--- src/rtl/ntt_stream_adapter.sv ---
// Purpose: serial-to-parallel front end and parallel-to-serial back end around an N-point mod-Q NTT core.
// Latency: last input accepted at t -> START t+1 -> ntt_start high t+2 -> first m_valid at t+4 or later.
// Backpressure: s_ready only in LOAD (one vector in flight); DRAIN holds m_data/m_last until m_ready.
//
// Ports:
//   clk, rst_n          clock (rising edge) and asynchronous active-low reset
//   s_valid/s_ready     input coefficient handshake, s_data is reduced mod Q on entry
//   core_a              received vector to the core, element 0 in bits [W-1:0]
//   ntt_start/ntt_done  core handshake; start held through WAIT, done may be sticky
//   core_out            core result, captured when done is trusted
//   m_valid/m_ready     output coefficient handshake, m_data with m_last on element N-1
//   busy                high unless idle in LOAD with nothing buffered
//   timeout             sticky flag for a core that never signalled done
module ntt_stream_adapter #(
  parameter int N        = 8,
  parameter int W        = 8,
  parameter int Q        = 17,
  parameter int WAIT_MAX = 15
) (
  input  logic           clk,
  input  logic           rst_n,
  input  logic           s_valid,
  output logic           s_ready,
  input  logic [W-1:0]   s_data,
  output logic [N*W-1:0] core_a,
  output logic           ntt_start,
  input  logic           ntt_done,
  input  logic [N*W-1:0] core_out,
  output logic           m_valid,
  input  logic           m_ready,
  output logic [W-1:0]   m_data,
  output logic           m_last,
  output logic           busy,
  output logic           timeout
);

  localparam int CW  = $clog2(N);
  localparam int WCW = $clog2(WAIT_MAX + 1);

  localparam logic [W-1:0]   QW         = W'(Q);
  localparam logic [CW-1:0]  LAST_IDX   = CW'(N - 1);
  localparam logic [WCW-1:0] WAIT_LIMIT = WCW'(WAIT_MAX);

  typedef enum logic [1:0] {
    ST_LOAD  = 2'd0,
    ST_START = 2'd1,
    ST_WAIT  = 2'd2,
    ST_DRAIN = 2'd3
  } state_e;

  state_e         state_q, state_d;
  logic [CW-1:0]  cnt_q, cnt_d;
  logic [WCW-1:0] wcnt_q, wcnt_d;
  logic [CW-1:0]  ocnt_q, ocnt_d;
  logic           timeout_q, timeout_d;

  logic [W-1:0]   inbuf_q  [N];
  logic [W-1:0]   outbuf_q [N];

  logic           load_en;
  logic           cap_en;
  logic [W-1:0]   s_data_red;

  // Reduction is a plain constant-modulus remainder; the input never needs
  // more than one pass because it is already W bits wide.
  assign s_data_red = s_data % QW;

  // Next-state and control decode
  always_comb begin
    state_d   = state_q;
    cnt_d     = cnt_q;
    wcnt_d    = wcnt_q;
    ocnt_d    = ocnt_q;
    timeout_d = timeout_q;
    load_en   = 1'b0;
    cap_en    = 1'b0;

    case (state_q)
      ST_LOAD: begin
        // s_ready is high for the whole of LOAD, so s_valid alone is the handshake.
        if (s_valid) begin
          load_en   = 1'b1;
          timeout_d = 1'b0;
          if (cnt_q == LAST_IDX) begin
            cnt_d   = '0;
            state_d = ST_START;
          end else begin
            cnt_d = cnt_q + 1'b1;
          end
        end
      end

      ST_START: begin
        // One idle cycle with ntt_start low so the core always sees a new rising edge.
        wcnt_d  = '0;
        state_d = ST_WAIT;
      end

      ST_WAIT: begin
        // done seen in the first WAIT cycle may be left over from the previous
        // run, so it is only trusted from wcnt==1 onwards.
        if (ntt_done && (wcnt_q != '0)) begin
          cap_en  = 1'b1;
          wcnt_d  = '0;
          ocnt_d  = '0;
          state_d = ST_DRAIN;
        end else if (wcnt_q == WAIT_LIMIT) begin
          timeout_d = 1'b1;
          wcnt_d    = '0;
          state_d   = ST_LOAD;
        end else begin
          wcnt_d = wcnt_q + 1'b1;
        end
      end

      ST_DRAIN: begin
        // m_valid is high for the whole of DRAIN, so m_ready alone is the handshake.
        if (m_ready) begin
          if (ocnt_q == LAST_IDX) begin
            ocnt_d  = '0;
            state_d = ST_LOAD;
          end else begin
            ocnt_d = ocnt_q + 1'b1;
          end
        end
      end

      default: begin
        state_d = ST_LOAD;
      end
    endcase
  end

  // Control state
  always_ff @(posedge clk or negedge rst_n) begin
    if (!rst_n) begin
      state_q   <= ST_LOAD;
      cnt_q     <= '0;
      wcnt_q    <= '0;
      ocnt_q    <= '0;
      timeout_q <= 1'b0;
    end else begin
      state_q   <= state_d;
      cnt_q     <= cnt_d;
      wcnt_q    <= wcnt_d;
      ocnt_q    <= ocnt_d;
      timeout_q <= timeout_d;
    end
  end

  // Input and output vector buffers. The input buffer is only written in
  // LOAD, which keeps core_a frozen from START until WAIT is left.
  always_ff @(posedge clk or negedge rst_n) begin
    if (!rst_n) begin
      for (int i = 0; i < N; i++) begin
        inbuf_q[i]  <= '0;
        outbuf_q[i] <= '0;
      end
    end else begin
      if (load_en) begin
        inbuf_q[cnt_q] <= s_data_red;
      end
      if (cap_en) begin
        for (int i = 0; i < N; i++) begin
          outbuf_q[i] <= core_out[i*W +: W];
        end
      end
    end
  end

  // Parallel view of the input buffer, element 0 in the low bits
  always_comb begin
    core_a = '0;
    for (int i = 0; i < N; i++) begin
      core_a[i*W +: W] = inbuf_q[i];
    end
  end

  // All outputs decode registered state only; nothing combinational from inputs.
  assign s_ready   = (state_q == ST_LOAD);
  assign ntt_start = (state_q == ST_WAIT);
  assign m_valid   = (state_q == ST_DRAIN);
  // m_data is forced to zero outside DRAIN so a stale buffer never shows on the bus.
  assign m_data    = m_valid ? outbuf_q[ocnt_q] : '0;
  assign m_last    = m_valid && (ocnt_q == LAST_IDX);
  assign busy      = !((state_q == ST_LOAD) && (cnt_q == '0));
  assign timeout   = timeout_q;

endmodule

--- config.mk ---
export PLATFORM = asap7
export DESIGN_NAME = ntt_stream_adapter
export DESIGN_NICKNAME = d
export VERILOG_FILES = /design/src/rtl/ntt_stream_adapter.sv
export SDC_FILE = /design/constraint.sdc
export NUM_CORES = 1
export LEC_CHECK = 0
export ABC_CLOCK_PERIOD_IN_PS = 1395
export CAP_MARGIN = 20
export CORE_UTILIZATION = 66
export CORNER = TC
export DETAILED_ROUTE_END_ITERATION = 10
export DONT_BUFFER_PORTS = 1
export GPL_ROUTABILITY_DRIVEN = 0
export GPL_TIMING_DRIVEN = 0
export HOLD_SLACK_MARGIN = 12.0
export PLACE_DENSITY = 0.85
export SYNTH_ARGS = -nofsm -noshare
export SYNTH_HDL_FRONTEND = slang
export SYNTH_SLANG_ARGS = --single-unit
export TNS_END_PERCENT = 100
--- constraint.sdc ---
# times in ps, capacitances in fF
create_clock -name clk -period 1395 [get_ports clk]
set_input_delay 279 -clock clk [delete_from_list [all_inputs] [get_ports clk]]
set_output_delay 279 -clock clk [all_outputs]
set_load 2 [all_outputs]
* After elaboration in Yosys (flattened, before gate mapping) *
Index checks and enable logic that the tools add are counted.

cells by class
  order comparisons = 3
  divide/modulo/power cells = 1
  eq/ne operators = 14
  reduce and logical (&&, ||, !) cells = 15
  bitwise logic cells = 2
  mux-type cells = 30
  $add $sub $neg = 3

operators with widths
  kind                 number
  $bwmux 64            1
  $mux 8               4
  $bmux 8 s3           1
  $demux 8 s3          1
  $mux 2               6
  $mux 3               4
  $ne 2x1->1 const B   5
  $ge 4x4->1 const B   2
  $mod 8x5->8 const B  1
  $mux 4               2
  $not 3->4            2
  $pmux 2 s4           1
  $pmux 4 s2           1
  $mux 1               7
  $add 3x1->3 const B  2
  $eq 3x3->1 const B   2
  $pmux 3 s2           1
  $reduce_bool 2->1    3
  $reduce_and 5->1     1
  $add 4x1->4 const B  1
  $eq 2x2->1 const B   2
  $eq 4x4->1 const B   1
  $logic_and 1x1->1    4
  $lt 4x1->1 const B   1
  other kinds (11)     12

word-level totals
  bits in registers = 141
  output and inout port bits = 78
  bits of input ports = 77
  logic and storage cells = 89

* Depth between registers and ports, before layout *
Gate-level depths: netlist of run 1.

  depth after elaboration = 6
  depth in mapped cells = 14
  mapped depth without buffers = 10

* Worst setup path before layout of run 1 *
No wires, ideal clock.

  kind = input-to-reg
  from = input s_data[4]
  to = register inbuf_q, in the netlist core_a[18]
  data arrival time = 648.0 ps
  cell stages on the path = 14
  required time = 1375.3 ps
  setup slack = 727.3 ps
  buffers on the path = 4
  setup time = 19.7 ps
  cells stage by stage = BUFx6f > OR2x6 > OA211x2 > OR5x1 > BUFx6f > OR2x2 > OA21x2 > OA21x2 > OAI21x1 > OA211x2 > BUFx6f > BUFx12f > AO21x1 > AND3x2

on the way
  longest elaborated chain between the ends = 2

ends and longest elaborated chain
  what                            RTL line  text
  start: declaration              24        input logic [W-1:0] s_data,
  $mod 8x5->8                     66        assign s_data_red = s_data % QW;
  $bwmux 64                       161       inbuf_q[cnt_q] <= s_data_red;
  end signal: indexed assignment  161
  end: declaration                57        logic [W-1:0] inbuf_q [N];

No other way between the ends.
A chain may end at the register's enable or synchronous reset.

* Worst setup path in the final report of run 1 *
  from = register ocnt_q[0]
  to = output m_data[3]

on the way
  longest elaborated chain between the ends = 5

ends and longest elaborated chain
  what                                        RTL line  text
  start: declaration                          54        logic [CW-1:0] ocnt_q, ocnt_d;
  start signal: assignment                    146       ocnt_q <= ocnt_d;
  $not 3->4 (implied by the code)             184       assign m_data = m_valid ? outbuf_q[ocnt_q] : '0;
  $bmux 8 s3                                  184
  $mux 8 (implied by the code) (2 in series)  184
  $mux 8                                      184
  end: declaration                            31        output logic [W-1:0] m_data,

No other way between the ends. The select of a mux whose other input is x is not followed.

==> Flow_metrics.wiki, run 1 <==
{| class="wikitable"
! Metric !! Value
|-
| I/O Buffers || 0
|-
| Highest Clock Rate || approximately 1600 MHz
|-
| PD cells || approximately 4700 nW/um^2
|-
| Area contributors post-synth || DFFASRHQNx1_ASAP7_75t_R (43%), AO21x1_ASAP7_75t_R (9.8%), BUFx2_ASAP7_75t_R (5.0%)
|-
| TritonCTS clock tree || done
|-
| Final Non-Filler Cells || around 1100
|-
| Clock net sink count || approximately 120
|-
| Result of the run || complete, no violations
|-
| Relative area change from synthesis to final layout || 13.4%
|-
| Proportion of total power due to net switching || 36.8%
|-
| Average vias per placed instance || around 7.4
|-
| Hold wc startpoint || timeout
|-
| Top fanout value on the critical path || 10
|-
| Sum of negative setup slack || 0 ps
|-
| Endpoints failing setup || 0
|-
| Headroom to the max-slew limit || between 60% and 70%
|-
| Fraction of power consumed by the clock network || between 10% and 20%
|-
| Peak supply drop || around 0.0013 V
|-
| Unrepaired setup endpoints after global routing || false
|-
| Die boundary width || ~14 um
|-
| Final count of pins violating max slew || 0
|-
| Ant diodes || 0
|-
| CORE AREA || 151 um^2
|-
| Number of cell rows || between 40 and 50
|-
| Post-synthesis area per instance || ~0.13 um^2
|-
| Final critical delay including setup and external delays || approximately 630 ps
|-
| Overall die area || 209 um^2
|-
| Async SR Flop Fraction || 100%
|-
| Top cell type's share of synthesized area || 43.2%
|-
| Net switching power || 203 uW
|-
| Final worst setup slack || between 700 and 800 ps
|-
| DPL Wire Length || 1.69 mm
|-
| Setup slack of the worst register-to-register path || 1037 ps
|-
| Instance count after placement with tap cells included || 1023
|-
| Initial DRC count || approximately 270
|-
| Share of the yosys chip area belonging to registers || between 40% and 50%
|-
| Top flip-flop cell by instance count after synthesis || DFFASRHQNx1_ASAP7_75t_R
|-
| Critical Path Source Type || register
|-
| Setup CP Type || reg -> out
|-
| Total CTS buffers || 17
|-
| Io pins || 155
|-
| Final global-route overflow total || 0
|-
| Setup crit end kind || output port
|-
| Number of buffers inserted for hold repair after clock tree synthesis || 0
|-
| First element of the critical path || ocnt_q[0]
|-
| Clock-pin slew reported for the worst setup and hold paths after clock tree synthesis || around 14 ps
|-
| Avg WL per Cell || around 2.2 um
|-
| Number of design rule violations left after detail routing || 0
|-
| Worst hold path endpoint || timeout
|-
| Fraction of final layout cells sized beyond drive strength 1 || a little over a quarter
|-
| Synthesized netlist cell count || slightly below 800
|-
| Post-synthesis cell area || 103 um^2
|-
| Sequential group share of total power || between 30% and 40%
|-
| Number of different library cells in the post-synthesis netlist || 35
|-
| Buffer depth of the longest clock path || 2
|-
| Worst setup skew after layout || 5.55 ps
|-
| Number of levels in the clock H-tree || 4
|-
| Post-CTS resize count || 0
|-
| Largest net degree at the start of global routing || ~120
|-
| Leakage || 0.0823 uW
|-
| Crit path DAT || roughly 350 ps
|-
| Max-capacitance violation count || 0
|-
| Hold violation count in the final report || 0
|-
| Portion of the clock cycle consumed by the worst path in the final layout || roughly 45%
|-
| Final WL || approximately 2.3 mm
|-
| Clock root cell || BUFx4_ASAP7_75t_R
|-
| Total number of vias || between 7000 and 8000
|-
| Clock Latency Late Sink || approximately 84 ps
|-
| Number of synthesized register bits || 117
|-
| Post-CTS setup buffer count || 0
|-
| NumNets Final || between 1000 and 1500
|-
| FF-to-FF path depth || 9
|-
| Combinational fraction of design power || ~45%
|-
| Global-route wire length before repair || 3.56 mm
|-
| Endpoint of the worst register-to-register path || core_a[58]
|-
| Overall track demand over capacity in global routing || between 10% and 20%
|-
| Worst flop-to-flop path startpoint || state_q[0]
|-
| Type of the most critical hold path || reg -> reg
|-
| Vias in the first global route || roughly 7000
|-
| Post-detailed-route count of antenna-violating nets || 0
|-
| Total number of yosys warnings || 1
|-
| Placement-stage worst setup slack || 701 ps
|-
| Starting density of the core || 68.0%
|-
| Most repeated cell in the gate-level netlist after synthesis || DFFASRHQNx1_ASAP7_75t_R
|-
| Die span in y || 14.5 um
|-
| Transition time at the pin with the least slew margin || approximately 120 ps
|-
| Worst hold path depth || 1
|-
| Most instantiated cells after synthesis || DFFASRHQNx1_ASAP7_75t_R (117), AO21x1_ASAP7_75t_R (115), INVx1_ASAP7_75t_R (107)
|-
| Cell type with the highest aggregate area in the netlist || DFFASRHQNx1_ASAP7_75t_R
|-
| Required time of the critical path || about 1100 ps
|-
| Finished Core Util || a little under 80%
|-
| Internal power || 348 uW
|-
| Detailed Routing Iterations Pass 1 || 4
|}
[metrics by stage]
stage	hold slack (ps)	total power [uW]	instance area (um^2)
after floorplan	56.4	409	109
after global placement	59.0	435	111
after detailed placement	59.5	440	111
after CTS	59.1	549	116
after global routing	61.5	567	116
final	58.5	551	116
[sequential cells by signal, indices dropped and copies added (netlist names)]
signal / flops
cnt_q: 3
state_q: 2
wcnt_q: 4
timeout: 1
outbuf_q: 64
core_a: 40
ocnt_q: 3
[cell usage in the layout, fill, tap and decap left out, types with 2 or more instances in the layout]
| master | count |
|---|---|
| DFFASRHQNx1_ASAP7_75t_R | 117 |
| AO21x1_ASAP7_75t_R | 115 |
| NOR2x1_ASAP7_75t_R | 57 |
| OR2x2_ASAP7_75t_R | 8 |
| AND3x2_ASAP7_75t_R | 2 |
| INVx3_ASAP7_75t_R | 2 |
| AOI21x1_ASAP7_75t_R | 3 |
| INVx1_ASAP7_75t_R | 107 |
| XNOR2x2_ASAP7_75t_R | 6 |
| BUFx10_ASAP7_75t_R | 19 |
| OA21x2_ASAP7_75t_R | 35 |
| BUFx6f_ASAP7_75t_R | 4 |
| NAND2x1_ASAP7_75t_R | 54 |
| BUFx2_ASAP7_75t_R | 71 |
| OR5x1_ASAP7_75t_R | 2 |
| INVx5_ASAP7_75t_R | 4 |
| OR4x1_ASAP7_75t_R | 7 |
| TIELOx1_ASAP7_75t_R | 24 |
| TIEHIx1_ASAP7_75t_R | 117 |
| AND4x1_ASAP7_75t_R | 4 |
| OAI21x1_ASAP7_75t_R | 16 |
| AOI221x1_ASAP7_75t_R | 7 |
| INVx4_ASAP7_75t_R | 3 |
| AND2x2_ASAP7_75t_R | 50 |
| OR3x1_ASAP7_75t_R | 38 |
| OA211x2_ASAP7_75t_R | 43 |
| AO32x1_ASAP7_75t_R | 3 |
| AND3x1_ASAP7_75t_R | 33 |
[critical path, cell delays in order, from the launching register on]
cell                     delay (ps)
DFFASRHQNx1_ASAP7_75t_R          53
BUFx2_ASAP7_75t_R                35
BUFx2_ASAP7_75t_R                48
NAND2x1_ASAP7_75t_R              13
OA211x2_ASAP7_75t_R              37
OR3x1_ASAP7_75t_R                33
OA211x2_ASAP7_75t_R              42
[per-layer routing]
metal / global-route usage [%] / wire length, um / vias to the layer above
M1: - / - / 2778
M3: 28.1 / 1170 / 699
M2: 26.7 / 662 / 4141
M6: 0 / 0 / 0
M7: 0 / 0 / -
M5: 5.54 / 152 / 0
M4: 4.79 / 300 / 137
[cell families (layout without fill, tap and decap cells)]
logic type,after synthesis,count (layout),share of synthesized area (%)
AND/OR/NAND/NOR,258,258,22.4
other,2,141,0.0852
XOR/XNOR,8,8,1.26
buffers and inverters,183,214,10.4
flip-flops,117,117,43.2
adder cells (fa/ha/maj),1,1,0.128
AO/OA/AOI/OAI,225,225,22.5
[cell type report]
| type | count | area (um^2) |
|---|---|---|
| clock inverters | 9 | 0.816 |
| tie cells | 141 | 6.17 |
| fillers | 738 | 34.5 |
| multi-input cells | 492 | 47.5 |
| plain buffers | 76 | 6.04 |
| well taps | 90 | 2.62 |
| inverters | 107 | 4.68 |
| clock buffers | 22 | 4.23 |
| flip-flops and latches | 117 | 44.4 |
[worst max-delay path by stage]
stage	endpoint	slack, ps	cells past startpoint
2_1_floorplan	core_a[18]	727	14
6_report	m_data[3]	769	6
3_3_place_gp	core_a[57]	707	13
4_1_cts	m_data[3]	769	6
3_5_place_dp	core_a[41]	701	13
5_1_grt	m_data[3]	753	6
[power groups by stage]
stage          clock (uW)  sequential [uW]  combinational [uW]
4_1_cts               109              193                 247
2_1_floorplan           0              191                 219
3_5_place_dp            0              195                 245
3_3_place_gp            0              194                 240
6_report              109              194                 248
5_1_grt               114              196                 258
Note: power is estimated with default switching activity, not from simulation.
==> run 2, diff against run 1 <==
- ABC_CLOCK_PERIOD_IN_PS: 1395 -> 570
- CORE_UTILIZATION: 66 -> 57
- PLACE_DENSITY: 0.85 -> 0.78
- clock period: 1395 -> 570 ps (I/O delays scaled with it)
==> Flow_metrics.wiki, run 2 (synthesized netlist as in run 1, its figures left out) <==
{| class="wikitable"
! Metric !! Value
|-
| Result of the run || complete, no violations
|-
| Worst setup skew after layout || ~9.4 ps
|-
| Cell breakdown of the critical path || BUFx2 -> BUFx2 -> NAND2x1 -> OA211x2 -> OR3x1 -> OA211x2
|-
| Die span in y || 15.4 um
|-
| Clock root cell || BUFx4_ASAP7_75t_R
|-
| TritonCTS clock tree || done
|-
| Total number of vias || ~7600
|-
| Fraction of final layout cells sized beyond drive strength 1 || between 20% and 30%
|-
| Number of levels in the clock H-tree || 4
|-
| Fraction of power consumed by the clock network || 19.9%
|-
| Avg WL per Cell || 2.08 um
|-
| Die boundary width || about 15 um
|-
| Seq. cell area || 44.4 um^2
|-
| Final WL || 2.21 mm
|-
| Most frequent cells in the layout || DFFASRHQNx1_ASAP7_75t_R (117), TIEHIx1_ASAP7_75t_R (117), AO21x1_ASAP7_75t_R (115)
|-
| Largest net degree at the start of global routing || 96
|-
| Post-detailed-route count of antenna-violating nets || 0
|-
| Peak supply drop || ~0.0035 V
|-
| Net switching power || 506 uW
|-
| Post-place instance area || roughly 110 um^2
|-
| PD cells || around 11000 nW/um^2
|-
| Average vias per placed instance || 7.11
|-
| Number of cell rows || 49
|-
| Overall die area || roughly 240 um^2
|-
| Overall track demand over capacity in global routing || between 10% and 20%
|-
| Required time of the critical path || between 400 and 500 ps
|-
| Critical path's slowest cell || DFFASRHQNx1_ASAP7_75t_R
|-
| Critical Path Source Type || register
|-
| Final cell area excluding filler cells || 118 um^2
|-
| Io pins || 155
|-
| Vias in the first global route || 6876
|-
| FILL cells || 1041
|-
| I/O Buffers || 0
|-
| Sequential group share of total power || 35.0%
|-
| Headroom to the max-slew limit || just over 50%
|-
| Final count of pins violating max slew || 0
|-
| Proportion of total power due to net switching || a little under two fifths
|-
| CORE AREA || about 180 um^2
|-
| Clock-pin slew reported for the worst setup and hold paths after clock tree synthesis || about 16 ps
|-
| Internal power || roughly 840 uW
|-
| Slowest Stage Delay on Critical Path || 54 ps
|-
| Clock Latency Late Sink || ~87 ps
|-
| Initial DRC count || roughly 220
|-
| Crit path DAT || roughly 350 ps
|-
| Setup CP Type || reg -> out
|-
| Number of design rule violations left after detail routing || 0
|-
| Detailed Routing Iterations Pass 1 || 4
|-
| Buffer depth of the longest clock path || 2
|-
| Register ranked first by flip-flop count || outbuf_q
|-
| Highest Clock Rate || around 2100 MHz
|-
| Hold violation count in the final report || 0
|-
| DPL Wire Length || approximately 1.6 mm
|-
| Total area of multi-input combinational cells || 47.5 um^2
|-
| Flip-flop count of the largest register after layout || 64
|-
| Setup crit end kind || output port
|-
| Portion of the clock cycle consumed by the worst path in the final layout || between 80% and 90%
|-
| Finished Core Util || between 60% and 70%
|-
| Combinational fraction of design power || between 40% and 50%
|-
| Top fanout value on the critical path || 10
|-
| Relative area change from synthesis to final layout || 14.5%
|-
| Final critical delay including setup and external delays || around 470 ps
|-
| Starting density of the core || roughly 58%
|-
| Unrepaired setup endpoints after global routing || false
|-
| Global-route wire length before repair || roughly 3.4 mm
|-
| Sum of negative setup slack || 0 ps
|-
| Ant diodes || 0
|-
| Clock net sink count || 117
|-
| Transition time at the pin with the least slew margin || about 160 ps
|-
| Endpoints failing setup || 0
|-
| Max-capacitance violation count || 0
|-
| Post-route total power || about 1300 uW
|-
| Leakage || around 0.083 uW
|-
| Total CTS buffers || 17
|-
| NumNets Final || about 1000
|-
| Final global-route overflow total || 0
|-
| Type of the most critical hold path || in -> reg
|}
-- run 2: cell types whose count changed in the layout (fill, tap and decap cells not counted) --
| cell | delta |
|---|---|
| CKINVDCx6p67_ASAP7_75t_R | +2 |
| BUFx10_ASAP7_75t_R | -2 |
| INVx6_ASAP7_75t_R | +2 |
| INVx5_ASAP7_75t_R | +1 |
| INVx4_ASAP7_75t_R | -1 |
| CKINVDCx5p33_ASAP7_75t_R | +1 |
-- run 2: critical path: cells and delay by family (launching register included) --
kind                   cells  cell delay (ps)
buffers and inverters      2               85
flip-flops                 1               54
AO/OA/AOI/OAI              2               79
AND/OR/NAND/NOR            2               44
-- run 2: power by group through the flow --
stage / Combinational [uW] / Sequential [uW] / Clock [uW]
after global placement: 591 / 474 / 0
after CTS: 605 / 471 / 269
after global routing: 634 / 477 / 277
after floorplan: 535 / 467 / 0
final: 606 / 471 / 267
after detailed placement: 598 / 475 / 0
-- run 2: final cells by class --
cell class	count	share of cell area (%)
clock inverter	14	1.77
tie	141	5.25
sequential	117	37.7
clock buffer	18	3.04
tap	98	2.43
timing repair buffer	2	0.211
inverter	107	3.98
buffer	76	5.14
multi-input combinational	492	40.4
-- run 2: what timing repair did --
item                       4_1_cts  5_1_grt
hold endpoints to repair        95        0
setup buffers                    0        0
hold buffers                     2        0
setup endpoints to repair        0        0
-- run 2: path summary, 6_finish.rpt --
kind / from / endpoint / slack (ps) / cells after the start
hold / removal: core_out[51] / outbuf_q[11] / 30 / 1
setup reg to reg: state_q[0] / core_a[58] / 217 / 9
max in group asynchronous: rst_n / cnt_q[2] / 472 / 1
min in group asynchronous: rst_n / outbuf_q[19] / 38 / 1
hold reg to reg: timeout / timeout / 60 / 1
setup / recovery: ocnt_q[0] / m_data[3] / 103 / 6
-- run 2: through the flow --
| stage | std cells | hold WS, ps | setup slack, ps |
|---|---|---|---|
| 4_1_cts | 1065 | 29.4 | 102 |
| 3_5_place_dp | 1031 | 61.2 | 43.2 |
| 6_report | 1065 | 29.6 | 103 |
| 5_1_grt | 1065 | 24.9 | 88.7 |
| 2_1_floorplan | 933 | 56.4 | 67.3 |
| 3_3_place_gp | 1031 | 61.0 | 44.5 |
-- run 2: layer usage --
metal,vias to the layer above,track usage (%),wire length (um)
M2,4114,24.1,740
M1,2783,-,-
M6,0,0,0
M5,0,4.61,141
M3,548,22.8,1090
M7,-,0,0
M4,123,3.78,238
==> run 3, diff against run 2 <==
- ABC_AREA: default -> 1
- ABC_CLOCK_PERIOD_IN_PS: 570 -> 410
- clock period: 570 -> 410 ps (I/O delays scaled with it)
==> Flow_metrics.wiki, run 3 <==
{| class="wikitable"
! Metric !! Value
|-
| Post-synthesis area per instance || between 0.1 and 0.15 um^2
|-
| Ant diodes || 0
|-
| Clock net sink count || ~120
|-
| Number of synthesized register bits || around 120
|-
| Top cell type's share of synthesized area || between 40% and 50%
|-
| Crit path DAT || 466 ps
|-
| Top fanout value on the critical path || 8
|-
| Most frequent cells in the layout || NOR2x1_ASAP7_75t_R (120), BUFx2_ASAP7_75t_R (118), DFFASRHQNx1_ASAP7_75t_R (117), TIEHIx1_ASAP7_75t_R (117), AO21x1_ASAP7_75t_R (109)
|-
| Endpoints failing setup || 0
|-
| Global-route wire length before repair || 3.25 mm
|-
| Final Non-Filler Cells || approximately 1000
|-
| Relative area change from synthesis to final layout || 23.1%
|-
| Leakage || 0.0773 uW
|-
| Number of different library cells in the post-synthesis netlist || 28
|-
| NumNets Final || 1008
|-
| Die boundary width || roughly 15 um
|-
| Worst hold slack across all endpoints || about 18 ps
|-
| Unrepaired setup endpoints after global routing || true
|-
| Total CTS buffers || 17
|-
| Result of the run || complete, no violations
|-
| Most repeated cell in the gate-level netlist after synthesis || NOR2x1_ASAP7_75t_R
|-
| Final WL || approximately 2.1 mm
|-
| Max-capacitance violation count || 0
|-
| Flip-flop count of the largest register after layout || 64
|-
| Post-synthesis cell area || 95.6 um^2
|-
| Top flip-flop cell by instance count after synthesis || DFFASRHQNx1_ASAP7_75t_R
|-
| Share of the yosys chip area belonging to registers || about 46%
|-
| Fraction of final layout cells sized beyond drive strength 1 || between 20% and 30%
|-
| Die span in y || 14.9 um
|-
| Starting density of the core || between 50% and 60%
|-
| Buffer depth of the longest clock path || 2
|-
| Highest Clock Rate || 2440 MHz
|-
| Transition time at the pin with the least slew margin || roughly 240 ps
|-
| Headroom to the max-slew limit || between 20 and 25%
|-
| I/O Buffers || 0
|-
| Hold violation count in the final report || 0
|-
| Number of levels in the clock H-tree || 4
|-
| Most instantiated cells after synthesis || NOR2x1_ASAP7_75t_R (122), DFFASRHQNx1_ASAP7_75t_R (117), AO21x1_ASAP7_75t_R (109)
|-
| CORE AREA || between 150 and 200 um^2
|-
| Average vias per placed instance || ~6.8
|-
| DPL Wire Length || about 1.5 mm
|-
| Post-route total power || about 1900 uW
|-
| Setup crit end kind || register
|-
| Overall die area || between 200 and 250 um^2
|-
| Detailed Routing Iterations Pass 1 || 4
|-
| Largest net degree at the start of global routing || between 100 and 150
|-
| Clock root cell || BUFx4_ASAP7_75t_R
|-
| Clock Latency Late Sink || just over 80 ps
|-
| Number of cell rows || 47
|-
| Required time of the critical path || 466 ps
|-
| Area contributors post-synth || DFFASRHQNx1_ASAP7_75t_R (46%), NOR2x1_ASAP7_75t_R (11%), AO21x1_ASAP7_75t_R (10%)
|-
| Post-detailed-route count of antenna-violating nets || 0
|-
| TritonCTS clock tree || done
|-
| Async SR Flop Fraction || 100%
|-
| Final critical delay including setup and external delays || a little over 400 ps
|-
| Number of design rule violations left after detail routing || 0
|-
| Cell type with the highest aggregate area in the netlist || DFFASRHQNx1_ASAP7_75t_R
|-
| Final count of pins violating max slew || 0
|-
| Instance count after placement with tap cells included || roughly 920
|-
| Io pins || about 160
|-
| Worst setup skew after layout || around 4.2 ps
|-
| Critical Path Source Type || input port
|-
| Sum of negative setup slack || 0 ps
|-
| Avg WL per Cell || a little over 2 um
|-
| Total number of vias || around 7000
|-
| Final global-route overflow total || 0
|-
| Setup CP Type || in -> reg
|-
| Overall track demand over capacity in global routing || 11.5%
|-
| Clock-pin slew reported for the worst setup and hold paths after clock tree synthesis || about 13 ps
|-
| Register ranked first by flip-flop count || outbuf_q
|-
| Type of the most critical hold path || in -> reg
|-
| Synthesized netlist cell count || slightly below 700
|-
| Portion of the clock cycle consumed by the worst path in the final layout || around 100%
|-
| Peak supply drop || 0.00460 V
|-
| Most common library cell in the layout ignoring fill and taps || NOR2x1_ASAP7_75t_R
|-
| PD cells || around 16000 nW/um^2
|-
| Total number of yosys warnings || 1
|-
| Initial DRC count || between 150 and 200
|-
| Vias in the first global route || between 6000 and 7000
|}
[run 3: changes by cell type after synthesis, sizes merged, moves of 9 or more]
cell	before	now
AND2	50	11
AND3	35	17
AOI21	3	52
BUF	76	56
INV	107	84
NAND2	54	23
NAND3	0	9
NOR2	57	126
OA21	35	23
OA211	43	7
OR2	9	0
OR3	38	9
XOR2	1	11
[run 3: where the power goes]
group / internal, uW / switching [uW] / total, uW
combinational: 367 / 469 / 836
clock: 262 / 138 / 399
sequential: 542 / 98.7 / 641
[run 3: metal layers]
layer / wire length [um] / up-vias / global-route usage [%]
M7: 0 / - / 0
M3: 1010 / 615 / 22.5
M1: - / 2558 / -
M2: 691 / 3729 / 25.7
M5: 112 / 0 / 4.44
M4: 274 / 114 / 3.83
M6: 0 / 0 / 0
[run 3: repair_timing]
action	4_1_cts	5_1_grt
setup endpoints to repair	48	48
hold endpoints to repair	181	5
setup buffers	10	10
pin swaps	10	20
hold buffers	65	2
[run 3: per-stage QoR]
| stage | utilization (%) | instance area (um^2) | setup WS (ps) |
|---|---|---|---|
| floorplan | - | 102 | -79.4 |
| global placement | 63.8 | 104 | -110 |
| detailed placement | 63.8 | 104 | -122 |
| CTS | 70.9 | 116 | 0.0713 |
| global route | 71.9 | 118 | -11.8 |
| finish | 71.9 | 118 | 0.197 |
[run 3: kinds of logic after synthesis]
group	after synthesis	synth area share, %
other cells	2	0.0915
xor+xnor	11	1.86
flops	117	46.4
buf+inv	140	8.28
simple gates	199	19.8
compound gates	217	23.5
[run 3: final timing paths]
path	slack (ps)	to	cells after the start	startpoint
max	0.2	core_a[1]	17	s_data[5]
min	18	wcnt_q[1]	2	ntt_done
max reg2reg	74	outbuf_q[44]	8	state_q[0]
min reg2reg	72	wcnt_q[0]	1	wcnt_q[0]
max in group asynchronous	297	outbuf_q[43]	2	rst_n
min in group asynchronous	21	core_a[26]	2	rst_n
[run 3: final cells by class]
type / instances / area (um^2)
Buffer: 56 / 4.23
Clock buffer: 28 / 5.23
Clock inverter: 4 / 0.321
Fill cell: 781 / 46.1
Inverter: 84 / 3.82
Multi-Input combinational cell: 427 / 44.0
Sequential cell: 117 / 44.4
Tap cell: 94 / 2.74
Tie cell: 141 / 6.17
Timing Repair Buffer: 87 / 6.85
[run 3: worst max-delay path: stages]
cell and delay, ps:
NOR2x2_ASAP7_75t_R 21, AND2x2_ASAP7_75t_R 30, AOI21x1_ASAP7_75t_R 13, BUFx3_ASAP7_75t_R 25
AOI21x1_ASAP7_75t_R 30, NAND2x1_ASAP7_75t_R 23, NAND3x2_ASAP7_75t_R 20, NOR2x1_ASAP7_75t_R 15
OAI21x1_ASAP7_75t_R 29, NOR2x1_ASAP7_75t_R 27, NOR2x2_ASAP7_75t_R 20, NAND2x2_ASAP7_75t_R 12
OAI21x1_ASAP7_75t_R 31, INVx4_ASAP7_75t_R 16, OAI21x1_ASAP7_75t_R 20, NAND2x2_ASAP7_75t_R 27
AOI21x1_ASAP7_75t_R 18
